--- config.mk ---
export PLATFORM = ihp-sg13g2
export DESIGN_NAME = demux_dispatch_ctrl
export DESIGN_NICKNAME = d
export VERILOG_FILES = /design/src/rtl/demux_pkg.sv /design/src/rtl/demux_cmd_fifo.sv /design/src/rtl/demux_dispatch_ctrl.sv
export SDC_FILE = /design/constraint.sdc
export NUM_CORES = 1
export LEC_CHECK = 0
export BUFFER_PORTS_ARGS = -buffer_cell sg13g2_buf_4
export CAP_MARGIN = 10
export CORE_UTILIZATION = 38
export CTS_BUF_LIST = sg13g2_buf_4 sg13g2_buf_8 sg13g2_buf_16
export DETAILED_ROUTE_END_ITERATION = 7
export SYNTH_ARGS = -nofsm -noshare
export SYNTH_HDL_FRONTEND = slang
export SYNTH_HIERARCHICAL = 1
export SYNTH_SLANG_ARGS = --single-unit
--- constraint.sdc ---
create_clock -name clk -period 1.3 [get_ports clk]
set_input_delay 0 -clock clk [delete_from_list [all_inputs] [get_ports clk]]
set_output_delay 0 -clock clk [all_outputs]
set_load 0.005 [all_outputs]
--- src/rtl/demux_pkg.sv ---
// Shared types and constants for the 4-way destination demux dispatcher.
package demux_pkg;

  localparam int DATA_W   = 4;
  localparam int SEL_W    = 2;
  localparam int NUM_DEST = 4;

  localparam logic [SEL_W-1:0] DEST_LIB    = 2'd0;
  localparam logic [SEL_W-1:0] DEST_FIRE   = 2'd1;
  localparam logic [SEL_W-1:0] DEST_SCHOOL = 2'd2;
  localparam logic [SEL_W-1:0] DEST_RIB    = 2'd3;

  typedef enum logic [1:0] {IDLE, SETUP, WAIT, ASSERT} state_t;

  typedef struct packed {
    logic [DATA_W-1:0] data;
    logic [SEL_W-1:0]  dest;
  } cmd_t;

  function automatic logic [NUM_DEST-1:0] dest_onehot(input logic [SEL_W-1:0] sel);
    logic [NUM_DEST-1:0] oh;
    oh = '0;
    case (sel)
      DEST_LIB:    oh[0] = 1'b1;
      DEST_FIRE:   oh[1] = 1'b1;
      DEST_SCHOOL: oh[2] = 1'b1;
      DEST_RIB:    oh[3] = 1'b1;
      default:     oh    = '0;
    endcase
    return oh;
  endfunction

endpackage

--- src/rtl/demux_cmd_fifo.sv ---
// Command FIFO: DEPTH entries of {data, dest}, occupancy counter, wrapping pointers.
module demux_cmd_fifo
  import demux_pkg::*;
#(
  parameter int DEPTH = 4
) (
  input  logic                   clk,
  input  logic                   rst_n,
  input  logic                   push,
  input  cmd_t                   wr_cmd,
  input  logic                   pop,
  output cmd_t                   rd_cmd,
  output logic                   full,
  output logic                   empty,
  output logic [$clog2(DEPTH):0] count
);

  localparam int               PTR_W   = $clog2(DEPTH);
  localparam logic [PTR_W:0]   DEPTH_C = (PTR_W + 1)'(DEPTH);

  cmd_t             mem [DEPTH];
  logic [PTR_W-1:0] wr_ptr;
  logic [PTR_W-1:0] rd_ptr;

  assign full   = (count == DEPTH_C);
  assign empty  = (count == '0);
  assign rd_cmd = mem[rd_ptr];

  // NOTE: storage is deliberately not reset; the count alone decides which entries are valid.
  always_ff @(posedge clk) begin
    if (push) mem[wr_ptr] <= wr_cmd;
  end

  // NOTE: sequential state uses non-blocking assignments so every flop samples pre-edge values.
  always_ff @(posedge clk or negedge rst_n) begin
    if (!rst_n) begin
      wr_ptr <= '0;
      rd_ptr <= '0;
      count  <= '0;
    end else begin
      if (push) wr_ptr <= wr_ptr + PTR_W'(1);
      if (pop)  rd_ptr <= rd_ptr + PTR_W'(1);
      if (push && !pop)      count <= count + (PTR_W + 1)'(1);
      else if (pop && !push) count <= count - (PTR_W + 1)'(1);
    end
  end

endmodule

--- src/rtl/demux_dispatch_ctrl.sv ---
// Dispatcher for the 4-way destination demux: queues commands and delivers them
// one at a time, holding Enable only once the addressed destination is ready.
module demux_dispatch_ctrl
  import demux_pkg::*;
#(
  parameter int DEPTH       = 4,
  parameter int HOLD_CYCLES = 2
) (
  input  logic                   clk,
  input  logic                   rst_n,
  input  logic [DATA_W-1:0]      InData,
  input  logic [SEL_W-1:0]       InDest,
  input  logic                   InValid,
  output logic                   InReady,
  input  logic [NUM_DEST-1:0]    DestReady,
  output logic [DATA_W-1:0]      DataOut,
  output logic [SEL_W-1:0]       SelOut,
  output logic                   EnableOut,
  output logic [NUM_DEST-1:0]    Delivered,
  output logic                   Busy,
  output logic [$clog2(DEPTH):0] FifoCount
);

  localparam int                HOLD_W    = 4;
  localparam logic [HOLD_W-1:0] HOLD_LOAD = HOLD_W'(HOLD_CYCLES);
  localparam logic [HOLD_W-1:0] HOLD_LAST = HOLD_W'(1);

  state_t            state, state_d;
  logic [HOLD_W-1:0] hold_cnt, hold_d;
  logic              enable_d;
  logic              push, pop, full, empty;
  cmd_t              in_cmd, head;

  assign in_cmd  = '{data: InData, dest: InDest};
  assign InReady = !full;
  // Full is judged on start-of-cycle occupancy, so a same-cycle pop never frees a slot early.
  assign push    = InValid && !full;

  demux_cmd_fifo #(.DEPTH(DEPTH)) u_fifo (
    .clk    (clk),
    .rst_n  (rst_n),
    .push   (push),
    .wr_cmd (in_cmd),
    .pop    (pop),
    .rd_cmd (head),
    .full   (full),
    .empty  (empty),
    .count  (FifoCount)
  );

  // NOTE: every signal written here gets a default first, so no path can infer a latch.
  always_comb begin
    state_d  = state;
    hold_d   = hold_cnt;
    enable_d = 1'b0;
    pop      = 1'b0;
    unique case (state)
      IDLE: begin
        if (!empty) begin
          pop     = 1'b1;
          state_d = SETUP;
        end
      end
      SETUP, WAIT: begin
        if (DestReady[SelOut]) begin
          state_d  = ASSERT;
          hold_d   = HOLD_LOAD;
          enable_d = 1'b1;
        end else begin
          state_d  = WAIT;
        end
      end
      ASSERT: begin
        if (hold_cnt == HOLD_LAST) begin
          state_d = IDLE;
        end else begin
          hold_d   = hold_cnt - HOLD_W'(1);
          enable_d = 1'b1;
        end
      end
      default: state_d = IDLE;
    endcase
  end

  // DataOut/SelOut load only on IDLE->SETUP, so they are frozen whenever Enable is high.
  always_ff @(posedge clk or negedge rst_n) begin
    if (!rst_n) begin
      state     <= IDLE;
      hold_cnt  <= '0;
      EnableOut <= 1'b0;
      DataOut   <= '0;
      SelOut    <= '0;
    end else begin
      state     <= state_d;
      hold_cnt  <= hold_d;
      EnableOut <= enable_d;
      if (pop) begin
        DataOut <= head.data;
        SelOut  <= head.dest;
      end
    end
  end

  assign Delivered = (state == ASSERT && hold_cnt == HOLD_LAST) ? dest_onehot(SelOut) : '0;
  assign Busy      = (state != IDLE) || !empty;

endmodule

==> load_flow_metrics.sql, run 1 <==
INSERT INTO impl_metrics (metric_group, metric, value, unit) VALUES
('outcome', 'run_status', 'finished clean', ''),
('synthesis', 'ys_types', '32', ''),
('final_layout', 'nFillCells', '519', ''),
('final_layout', 'antenna-diode-count', '0', ''),
('timing', 'transition_at_the_pin_with_the_smallest_max_transition_slack', '0.3442', 'ns'),
('placement', 'placedCellCount', '213', ''),
('power', 'cellLeakagePower', '0.3247', 'uW'),
('die', 'tapcell.inserted', '0', ''),
('cts', 'cts.reportedPaths.clkPinSlew', '0.05', 'ns'),
('global_routing', 'first_pass_grt_wire_length', '8.920', 'mm'),
('timing', 'drv_fanout', '0', ''),
('power', 'power.total', '4996', 'uW'),
('die', 'ioPinCount', '29', ''),
('synthesis', 'yosys.area_share.simple', '0.1024', ''),
('cts', 'max-clock-path-buffers', '2', ''),
('synthesis', 'synth_top_flop_cell', 'dfrbpq_1', ''),
('cts', 'clock_tree_root_buffer_cell', 'buf_4', ''),
('synthesis', 'synth_sequential_area_ratio', '0.5736', ''),
('final_layout', 'flow.area_growth_from_synthesis', '23.23', '%'),
('synthesis', 'post_synth_xor_area_fraction', '0.03477', ''),
('synthesis', 'postSynthAreaPerCell', '24.40', 'um2'),
('placement', 'pre_cts_ws', '0.03078', 'ns'),
('cts', 'cts.htree.levels', '3', ''),
('hold_path', 'worst_hold_path_type', 'in2reg', ''),
('global_routing', 'initial_antenna_violation_count', '0', ''),
('synthesis', 'syn_area', '3758', 'um2'),
('cts', 'clk-insertion-delay-late', '0.23', 'ns'),
('synthesis', 'synthDominantCellAreaShare', '0.5736', ''),
('final_layout', 'post_route_cells_drive_above_1_share', '0.2255', ''),
('synthesis', 'synth-compound-area-share', '0.03089', ''),
('final_layout', 'finalNetCount', '246', ''),
('timing', 'fin_crit', '1.167', 'ns'),
('die', 'fp.dieArea', '18070', 'um2'),
('power', 'peakVddDrop', '6947', 'uV'),
('worst_setup_path', 'crit_path_end_kind', 'output pin', ''),
('timing', 'fin_setup_tns', '0', 'ns'),
('synthesis', 'top_count_cell_post_synth', 'dfrbpq_1', ''),
('worst_setup_path', 'setup.worst_path.class', 'reg2out', ''),
('synthesis', 'synth_comb_area_leader', 'multiplexers', ''),
('timing', 'finalSetupViolCount', '0', ''),
('synthesis', 'synthesis.instances', '154', ''),
('drt', 'dr.pass1.iters', '4', ''),
('synthesis', 'yosys_warnings', '4', ''),
('drt', 'drt-total-wl', '5.565', 'mm'),
('cts', 'numClockSinks', '44', ''),
('die', 'dieHeight', '134.4', 'um'),
('drt', 'dr_total_vias', '1290', ''),
('worst_setup_path', 'kind_of_start_point_of_the_critical_path', 'flop', ''),
('global_routing', 'grt_max_degree', '9', ''),
('timing', 'layout_setup_ws', '0.1327', 'ns'),
('synthesis', 'synth.area.mux_share', '0.2168', ''),
('drt', 'routedWlPerCell', '23.68', 'um'),
('placement', 'dp.final_hpwl', '4.036', 'mm'),
('timing', 'clock.fmax', '856.6', 'MHz'),
('worst_setup_path', 'critical_path_required', '1.30', 'ns'),
('die', 'core_region_area', '9344', 'um2'),
('timing', 'final.setup_skew', '0.005357', 'ns'),
('global_routing', 'grt.overflow.total', '0', ''),
('synthesis', 'synth.top_cells.by_count', 'dfrbpq_1 (44), mux2_1 (28), nor3_1 (8)', ''),
('synthesis', 'yosys_register_bits', '44', ''),
('job', 'max_cap_viol_count', '0', ''),
('timing', 'slew_headroom', '0.8627', ''),
('timing', 'finalCritPeriodShare', '0.8980', ''),
('cts', 'cts_tree', 'done', ''),
('drt', 'ant_nets', '0', ''),
('synthesis', 'synth_top_area_cells', 'dfrbpq_1 (57%), mux2_1 (14%), mux4_1 (7.1%), nor3_1 (1.9%), xor2_1 (1.9%)', ''),
('worst_setup_path', 'timing.critical_path.fanout_max', '6', ''),
('placement', 'portBuffers', '28', ''),
('timing', 'number_of_hold_violations_in_the_final_report', '0', ''),
('timing', 'rsz0062_at_grt', 'false', ''),
('worst_setup_path', 'timing.critical_path.arrival', '1.17', 'ns'),
('global_routing', 'track_usage', '0.04611', ''),
('die', 'dieWidth', '134.4', 'um'),
('global_routing', 'first_global_vias', '1444', ''),
('timing', 'final-max-slew-violation-count', '0', ''),
('final_layout', 'count_of_placed_standard_cells_in_the_final_layout_fillers_left_out', '235', ''),
('power', 'pwr_density_cell', '1079', 'nW/um2'),
('synthesis', 'post-synth-top-area-cell', 'dfrbpq_1', ''),
('cts', 'tritoncts.num_buffers', '9', ''),
('die', 'num_rows', '25', ''),
('drt', 'route.detailed.drc', '0', ''),
('placement', 'finalWeightedCongestion', '0.4626', ''),
('drt', 'avgViaCountPerCell', '5.489', ''),
('die', 'initial_utilization', '0.4021', ''),
('drt', 'drt_iter0_drc', '61', '');
timing repair:
item                       in CTS  in global routing
setup endpoints to repair       0                 20
setup buffers                   0                  2
hold endpoints to repair       28                  0
gates resized for setup         0                  2
hold buffers                    7                  0
state kept, by name, indices dropped and copies added (netlist names):
name and flops:
DataOut 4, EnableOut 1, SelOut 2, hold_cnt 4, state 2, u_fifo/count 3
u_fifo/mem 24, u_fifo/rd_ptr 2, u_fifo/wr_ptr 2
layout make-up:
cell class                      instances  area (um2)  area share
Clock buffer                            9       130.6     0.02821
Clock inverter                          4       21.77    0.004702
Inverter                                6       45.36    0.009796
Multi-Input combinational cell         97        1450      0.3131
Sequential cell                        44        2157      0.4659
Tie cell                               24       174.2     0.03762
Timing Repair Buffer                   51       651.4      0.1407
cell families (layout without fill, tap and decap cells):
logic type,count (synthesis),count (layout)
AO/OA/AOI/OAI,11,11
XOR/XNOR,9,9
buffers and inverters,12,70
flip-flops,44,44
multiplexers,37,37
other,1,24
AND/OR/NAND/NOR,40,40
power by group:
group / switching [uW] / internal [uW]
clock: 299 / 264
combinational: 459 / 916
sequential: 345 / 2710
cells in the final DEF, fill, tap and decap left out, types with 7 or more instances in the layout:
cell type / instances
dlygate4sd3_1: 7
nor2_1: 7
mux2_1: 28
mux4_1: 7
tiehi: 24
buf_4: 38
nor3_1: 8
dfrbpq_1: 43
buf_1: 11
inv_1: 9
metrics by stage:
stage	util	area (um2)	hold WS, ns
after global placement	0.4639	4335	0.2024
after floorplan	-	3925	0.09701
final	0.4955	4630	0.02111
after global routing	0.4955	4630	0.02278
after detailed placement	0.4639	4335	0.2030
after CTS	0.4924	4601	0.04642
per-layer routing:
layer	share of wire	vias to the layer above	global-route usage	wire [um]
Metal1	-	724	-	-
Metal2	0.54	558	0.1111	3011
Metal3	0.46	8	0.07706	2545
Metal4	0.0014	0	0	8
Metal5	0	-	0	0
worst max-delay path: stages (launching register included):
cell	delay [ns]
dfrbpq_1	0.25
nand3_1	0.15
nor4_2	0.14
buf_2	0.13
inv_1	0.05
nor3_1	0.09
buf_4	0.12
final timing paths:
check / startpoint / end / slack, ns / cells after the start
max in group asynchronous: rst_n / u_fifo/rd_ptr[0] / 0.65 / 3
max: state[1] / Delivered[0] / 0.13 / 6
min in group asynchronous: rst_n / SelOut[0] / 0.35 / 2
max reg2reg: u_fifo/count[0] / u_fifo/mem[0][4] / 0.17 / 8
min: InValid / u_fifo/wr_ptr[0] / 0.02 / 3
min reg2reg: u_fifo/mem[3][3] / u_fifo/mem[3][3] / 0.32 / 1
(Power assumes the default switching activity.)
==> inputs of run 2 (changes only) <==
Settings changed: PLACE_DENSITY set to 0.66.
==> run 2 against run 1 <==
Effect of this change:
- final area down 0.20%
- clock power is 1% lower
- clock skew is 0.0032 ns lower
- wire length grew 2.4%
- count of clock-buffer cells in the layout unchanged
- via count increased by 0.47%
- combinational power hardly changed
- sequential power is essentially flat
- largest power group unchanged
==> load_flow_metrics.sql, run 2 (synthesized netlist as in run 1, its figures left out) <==
INSERT INTO impl_metrics (metric_group, metric, value, unit) VALUES
('outcome', 'run_status', 'finished clean', ''),
('die', 'dieWidth', '134.4', 'um'),
('final_layout', 'layout_common_cells', 'dfrbpq_1 (42), buf_4 (38), mux2_1 (28)', ''),
('cts', 'clock_tree_root_buffer_cell', 'buf_4', ''),
('timing', 'final.setup_skew', '0.002127', 'ns'),
('placement', 'pre_cts_ws', '0.08534', 'ns'),
('final_layout', 'registers.top_by_ff_count', 'u_fifo/mem', ''),
('final_layout', 'post_route_cells_drive_above_1_share', '0.2284', ''),
('global_routing', 'initial_antenna_violation_count', '0', ''),
('worst_setup_path', 'setup.worst_path.class', 'reg2out', ''),
('final_layout', 'mostFrequentLayoutCell', 'dfrbpq_1', ''),
('die', 'initial_utilization', '0.4021', ''),
('job', 'max_cap_viol_count', '0', ''),
('global_routing', 'first_global_vias', '1399', ''),
('drt', 'dr_total_vias', '1296', ''),
('global_routing', 'grt_max_degree', '9', ''),
('hold_path', 'min_from', 'InValid', ''),
('die', 'dieHeight', '134.4', 'um'),
('worst_setup_path', 'crit_path_cell_trace', 'nand3_1 -> nor4_2 -> buf_1 -> and3_1 -> buf_4', ''),
('cts', 'cts.reportedPaths.clkPinSlew', '0.04', 'ns'),
('timing', 'finalSetupViolCount', '0', ''),
('final_layout', 'top_regs', 'u_fifo/mem (24), DataOut (4), hold_cnt (4)', ''),
('timing', 'hold_ws', '0.09512', 'ns'),
('cts', 'tritoncts.num_buffers', '9', ''),
('drt', 'routedWlPerCell', '24.56', 'um'),
('global_routing', 'first_pass_grt_wire_length', '9.036', 'mm'),
('placement', 'portBuffers', '28', ''),
('timing', 'number_of_hold_violations_in_the_final_report', '0', ''),
('power', 'pwr_density_cell', '1081', 'nW/um2'),
('final_layout', 'antenna-diode-count', '0', ''),
('worst_setup_path', 'critical_path_required', '1.30', 'ns'),
('timing', 'drv_fanout', '0', ''),
('drt', 'ant_nets', '0', ''),
('timing', 'finalCritPeriodShare', '0.9220', ''),
('cts', 'cts.htree.levels', '3', ''),
('timing', 'clock.fmax', '834.3', 'MHz'),
('final_layout', 'flow.area_growth_from_synthesis', '22.98', '%'),
('cts', 'cts_tree', 'done', ''),
('timing', 'transition_at_the_pin_with_the_smallest_max_transition_slack', '0.3666', 'ns'),
('die', 'fp.dieArea', '18070', 'um2'),
('timing', 'layout_setup_ws', '0.1014', 'ns'),
('final_layout', 'max_ffs_per_register', '24', ''),
('global_routing', 'track_usage', '0.04673', ''),
('worst_setup_path', 'cp_num_cells', '5', ''),
('worst_setup_path', 'crit_path_end_kind', 'output pin', ''),
('worst_setup_path', 'timing.reg2reg.setup_slack', '0.14', 'ns'),
('timing', 'final-max-slew-violation-count', '0', ''),
('timing', 'slew_headroom', '0.8538', ''),
('final_layout', 'count_of_placed_standard_cells_in_the_final_layout_fillers_left_out', '232', ''),
('die', 'ioPinCount', '29', ''),
('drt', 'drt_iter0_drc', '75', ''),
('drt', 'avgViaCountPerCell', '5.586', ''),
('global_routing', 'grt.overflow.total', '0', ''),
('worst_setup_path', 'rr_startpoint', 'u_fifo/count[1]', ''),
('placement', 'dp.final_hpwl', '4.190', 'mm'),
('worst_setup_path', 'critical_path.slowest_cell', 'nor4_2', ''),
('placement', 'placedCellCount', '207', ''),
('drt', 'route.detailed.drc', '0', ''),
('hold_path', 'holdPathStages', '4', ''),
('worst_setup_path', 'worstPathBufferInverterCount', '2', ''),
('worst_setup_path', 'timing.critical_path.slowest_cell_delay', '0.25', 'ns'),
('cts', 'numClockSinks', '44', ''),
('worst_setup_path', 'path_delay_family', 'simple AND/OR/NAND/NOR gates', ''),
('worst_setup_path', 'reg2regPathDepth', '8', ''),
('die', 'core_region_area', '9344', 'um2'),
('hold_path', 'timing.hold.worst_endpoint', 'u_fifo/wr_ptr[0]', ''),
('cts', 'max-clock-path-buffers', '2', ''),
('die', 'num_rows', '25', ''),
('worst_setup_path', 'kind_of_start_point_of_the_critical_path', 'flop', ''),
('worst_setup_path', 'timing.critical_path.arrival', '1.20', 'ns'),
('hold_path', 'worst_hold_path_type', 'in2reg', ''),
('placement', 'finalWeightedCongestion', '0.4624', ''),
('power', 'peakVddDrop', '8545', 'uV'),
('final_layout', 'finalNetCount', '243', ''),
('drt', 'drt-total-wl', '5.699', 'mm'),
('final_layout', 'nFillCells', '539', ''),
('cts', 'clk-insertion-delay-late', '0.23', 'ns'),
('drt', 'dr.pass1.iters', '4', ''),
('die', 'tapcell.inserted', '0', ''),
('worst_setup_path', 'worst_reg2reg_endpoint', 'u_fifo/mem[0][5]', ''),
('power', 'cellLeakagePower', '0.3225', 'uW'),
('worst_setup_path', 'timing.critical_path.fanout_max', '7', ''),
('timing', 'fin_crit', '1.199', 'ns');
==> run 2: power breakdown <==
part / total, uW / switching (uW) / internal (uW)
sequential: 3080 / 368 / 2720
combinational: 1350 / 436 / 916
clock: 557 / 294 / 263
total: 4990 / 1100 / 3900
==> run 2: worst max-delay path by stage <==
stage	start	end
floorplan	u_fifo/count[1]	u_fifo/mem[0][0]
global placement	u_fifo/count[1]	u_fifo/mem[1][3]
detailed placement	u_fifo/count[1]	u_fifo/mem[1][4]
CTS	state[0]	Delivered[1]
global route	state[0]	Delivered[1]
finish	state[0]	Delivered[2]
==> run 2: what timing repair did <==
item	CTS	global route
hold buffers	7	0
setup buffers	0	5
resized for setup	0	4
endpoints found under the setup margin	0	15
hold endpoints to repair	30	0
==> run 2: area by class of cell <==
type / count / area [um2] / area share
clock buffer: 9 / 130.6 / 0.02827
clock inverter: 4 / 21.77 / 0.004711
inverter: 6 / 45.36 / 0.009815
multi-input combinational: 97 / 1446 / 0.3129
sequential: 44 / 2159 / 0.4672
tie: 24 / 174.2 / 0.03769
timing repair buffer: 48 / 644.1 / 0.1394
==> run 2: stage by stage <==
stage	power, uW	instance area (um2)	util	setup TNS (ns)
4_1_cts	4997	4561	0.4882	0
5_1_grt	5285	4621	0.4946	-0.04767
2_1_floorplan	4019	3925	-	0
3_5_place_dp	4414	4295	0.4596	0
6_report	4994	4621	0.4946	0
3_3_place_gp	4395	4295	0.4596	0
==> run 2: layer usage <==
metal   vias to the layer above  wire length (um)  GRT usage
Metal1                      718                 -          -
Metal2                      576              2878     0.1082
Metal3                        2              2815    0.08144
Metal4                        0                 5          0
Metal5                        -                 0          0
==> run 2: worst reg2reg max path, stage delays in order (launching register included) <==
cell      delay (ns)
dfrbpq_1        0.24
nor2_1          0.07
and2_1          0.09
nor2b_1         0.07
buf_4           0.14
inv_8           0.03
nor3_2          0.06
buf_2           0.16
mux2_1          0.19
==> inputs of run 3 (changes only) <==
Settings changed: CORE_UTILIZATION 38 to 55, PLACE_DENSITY 0.66 to 0.87.
==> run 3 against run 2 <==
Effect of this change:
- final area down 0.82%
- register-to-register slack is essentially flat
- hold slack better by 0.018 ns
- clock skew rose by 0.0025 ns
- critical path depth up 2
- sequential power about the same
- total power increased by 0.37%
- combinational power barely moved
- die area fell by 23%
- setup slack improved by 0.033 ns
- via count grew 3.2%
- largest cell class unchanged
==> load_flow_metrics.sql, run 3 (synthesized netlist as in run 1, its figures left out) <==
INSERT INTO impl_metrics (metric_group, metric, value, unit) VALUES
('timing', 'rsz0062_at_grt', 'false', ''),
('drt', 'route.detailed.drc', '0', ''),
('timing', 'transition_at_the_pin_with_the_smallest_max_transition_slack', '0.3498', 'ns'),
('cts', 'tritoncts.num_buffers', '9', ''),
('final_layout', 'nFillCells', '268', ''),
('final_layout', 'flow.area_growth_from_synthesis', '21.97', '%'),
('worst_setup_path', 'crit_path_cell_trace', 'nor2_1 -> and2_1 -> nor2b_1 -> buf_4 -> nand2_2 -> nor2_2 -> mux2_1', ''),
('final_layout', 'registers.top_by_ff_count', 'u_fifo/mem', ''),
('cts', 'clk-insertion-delay-late', '0.23', 'ns'),
('worst_setup_path', 'kind_of_start_point_of_the_critical_path', 'flop', ''),
('worst_setup_path', 'timing.critical_path.slowest_cell_delay', '0.22', 'ns'),
('timing', 'finalCritPeriodShare', '0.8969', ''),
('final_layout', 'mostFrequentLayoutCell', 'dfrbpq_1', ''),
('power', 'peakVddDrop', '5600', 'uV'),
('final_layout', 'finalNetCount', '240', ''),
('global_routing', 'track_usage', '0.06423', ''),
('placement', 'portBuffers', '28', ''),
('worst_setup_path', 'crit_path_end_kind', 'flop', ''),
('worst_setup_path', 'timing.critical_path.arrival', '1.28', 'ns'),
('timing', 'number_of_hold_violations_in_the_final_report', '0', ''),
('final_layout', 'final_design_area_no_fill', '4583', 'um2'),
('hold_path', 'timing.hold.worst_endpoint', 'u_fifo/wr_ptr[0]', ''),
('timing', 'fin_crit', '1.166', 'ns'),
('die', 'core_region_area', '6516', 'um2'),
('final_layout', 'layout_common_cells', 'dfrbpq_1 (42), buf_4 (38), mux2_1 (28)', ''),
('timing', 'fin_setup_tns', '0', 'ns'),
('die', 'dieHeight', '117.7', 'um'),
('cts', 'numClockSinks', '44', ''),
('worst_setup_path', 'rr_startpoint', 'u_fifo/count[0]', ''),
('timing', 'drv_fanout', '0', ''),
('timing', 'slew_headroom', '0.8605', ''),
('global_routing', 'first_pass_grt_wire_length', '9.626', 'mm'),
('placement', 'placedCellCount', '208', ''),
('die', 'num_rows', '21', ''),
('cts', 'max-clock-path-buffers', '2', ''),
('final_layout', 'count_of_placed_standard_cells_in_the_final_layout_fillers_left_out', '229', ''),
('final_layout', 'antenna-diode-count', '0', ''),
('global_routing', 'grt_max_degree', '9', ''),
('final_layout', 'max_ffs_per_register', '24', ''),
('worst_setup_path', 'timing.critical_path.from', 'u_fifo/count[0]', ''),
('timing', 'finalSetupViolCount', '0', ''),
('hold_path', 'holdPathStages', '4', ''),
('die', 'tapcell.inserted', '0', ''),
('drt', 'drt_iter0_drc', '69', ''),
('placement', 'placed_cell_areas', '4302', 'um2'),
('cts', 'cts.reportedPaths.clkPinSlew', '0.04', 'ns'),
('drt', 'dr_total_vias', '1338', ''),
('worst_setup_path', 'timing.critical_path.fanout_max', '8', ''),
('timing', 'hold_ws', '0.1136', 'ns'),
('worst_setup_path', 'worst_reg2reg_endpoint', 'u_fifo/mem[1][2]', ''),
('global_routing', 'first_global_vias', '1456', ''),
('cts', 'cts.htree.levels', '3', ''),
('final_layout', 'multiInputGateArea', '1446', 'um2'),
('timing', 'final.setup_skew', '0.004580', 'ns'),
('power', 'pwr_density_cell', '1094', 'nW/um2'),
('placement', 'finalWeightedCongestion', '0.4898', ''),
('power', 'cellLeakagePower', '0.1585', 'uW'),
('cts', 'cts_tree', 'done', ''),
('die', 'fp.dieArea', '13840', 'um2'),
('timing', 'final-max-slew-violation-count', '0', ''),
('drt', 'ant_nets', '0', ''),
('global_routing', 'initial_antenna_violation_count', '0', ''),
('worst_setup_path', 'critical_path.slowest_cell', 'dfrbpq_1', ''),
('worst_setup_path', 'timing.reg2reg.setup_slack', '0.13', 'ns'),
('hold_path', 'worst_hold_path_type', 'in2reg', ''),
('global_routing', 'grt.overflow.total', '0', ''),
('timing', 'clock.fmax', '857.7', 'MHz'),
('die', 'initial_utilization', '0.5767', ''),
('final_layout', 'post_route_cells_drive_above_1_share', '0.2271', ''),
('placement', 'dp.final_hpwl', '4.638', 'mm'),
('hold_path', 'min_from', 'InValid', ''),
('job', 'max_cap_viol_count', '0', ''),
('final_layout', 'regArea', '2159', 'um2'),
('worst_setup_path', 'critical_path_required', '1.41', 'ns'),
('drt', 'avgViaCountPerCell', '5.843', ''),
('outcome', 'run_status', 'finished clean', ''),
('worst_setup_path', 'setup.worst_path.class', 'reg2reg', ''),
('worst_setup_path', 'reg2regPathDepth', '7', ''),
('final_layout', 'top_regs', 'u_fifo/mem (24), DataOut (4), hold_cnt (4)', ''),
('drt', 'routedWlPerCell', '26.04', 'um'),
('drt', 'dr.pass1.iters', '4', ''),
('die', 'dieWidth', '117.7', 'um'),
('cts', 'clock_tree_root_buffer_cell', 'buf_4', ''),
('die', 'ioPinCount', '29', ''),
('power', 'power.total', '5013', 'uW'),
('drt', 'drt-total-wl', '5.963', 'mm');
-- run 3: changes by cell type in the layout (fill, tap and decap cells not counted) --
cell	change
buf_1	-2
buf_8	-1
-- run 3: metal layers --
| layer | wire (um) | vias to the layer above | part of all wire | global-route usage |
|---|---|---|---|---|
| Metal5 | 0 | - | 0 | 0 |
| Metal4 | 106 | 0 | 0.018 | 0 |
| Metal3 | 2442 | 21 | 0.41 | 0.08981 |
| Metal2 | 3414 | 607 | 0.57 | 0.1788 |
| Metal1 | - | 710 | - | - |
-- run 3: through the flow --
step                        util  setup WS [ns]
after floorplan                -         0.1667
after global placement    0.6603         0.1521
after detailed placement  0.6603        0.08792
after CTS                 0.7012        0.05927
after global routing      0.7034        0.01981
final                     0.7034         0.1341
-- run 3: how the worst max path moves through the flow --
stage                     slack (ns)  cells after the start          endpoint
after floorplan                 0.17                      7  u_fifo/mem[0][0]
after global placement          0.15                      7  u_fifo/mem[2][1]
after detailed placement        0.09                      7  u_fifo/mem[2][1]
after CTS                       0.06                      7  u_fifo/mem[2][1]
after global routing            0.02                      7  u_fifo/mem[1][1]
final                           0.13                      7  u_fifo/mem[1][2]
-- run 3: worst max-delay path, delay by kind of cell (launching register included) --
kind                   cells  cell delay (ns)
and+or+nand+nor            5             0.48
DFF                        1             0.22
muxes                      1             0.20
buffers and inverters      1             0.15
-- run 3: area by class of cell --
type	count	share of cell area
tie	24	0.03800
clock inverter	4	0.004751
multi-input combinational	97	0.3155
timing repair buffer	45	0.1322
inverter	6	0.009897
clock buffer	9	0.02850
sequential	44	0.4711
-- run 3: power by group --
part	switching, uW	total [uW]	internal (uW)
Clock	297	560	263
Sequential	380	3100	2720
Combinational	461	1360	895
Total	1140	5010	3870
-- run 3: what timing repair did --
item                       CTS  global route
gates resized for setup      0             4
hold endpoints to repair    28             0
hold buffers                 7             0
setup buffers                0             1
setup endpoints to repair    0            12
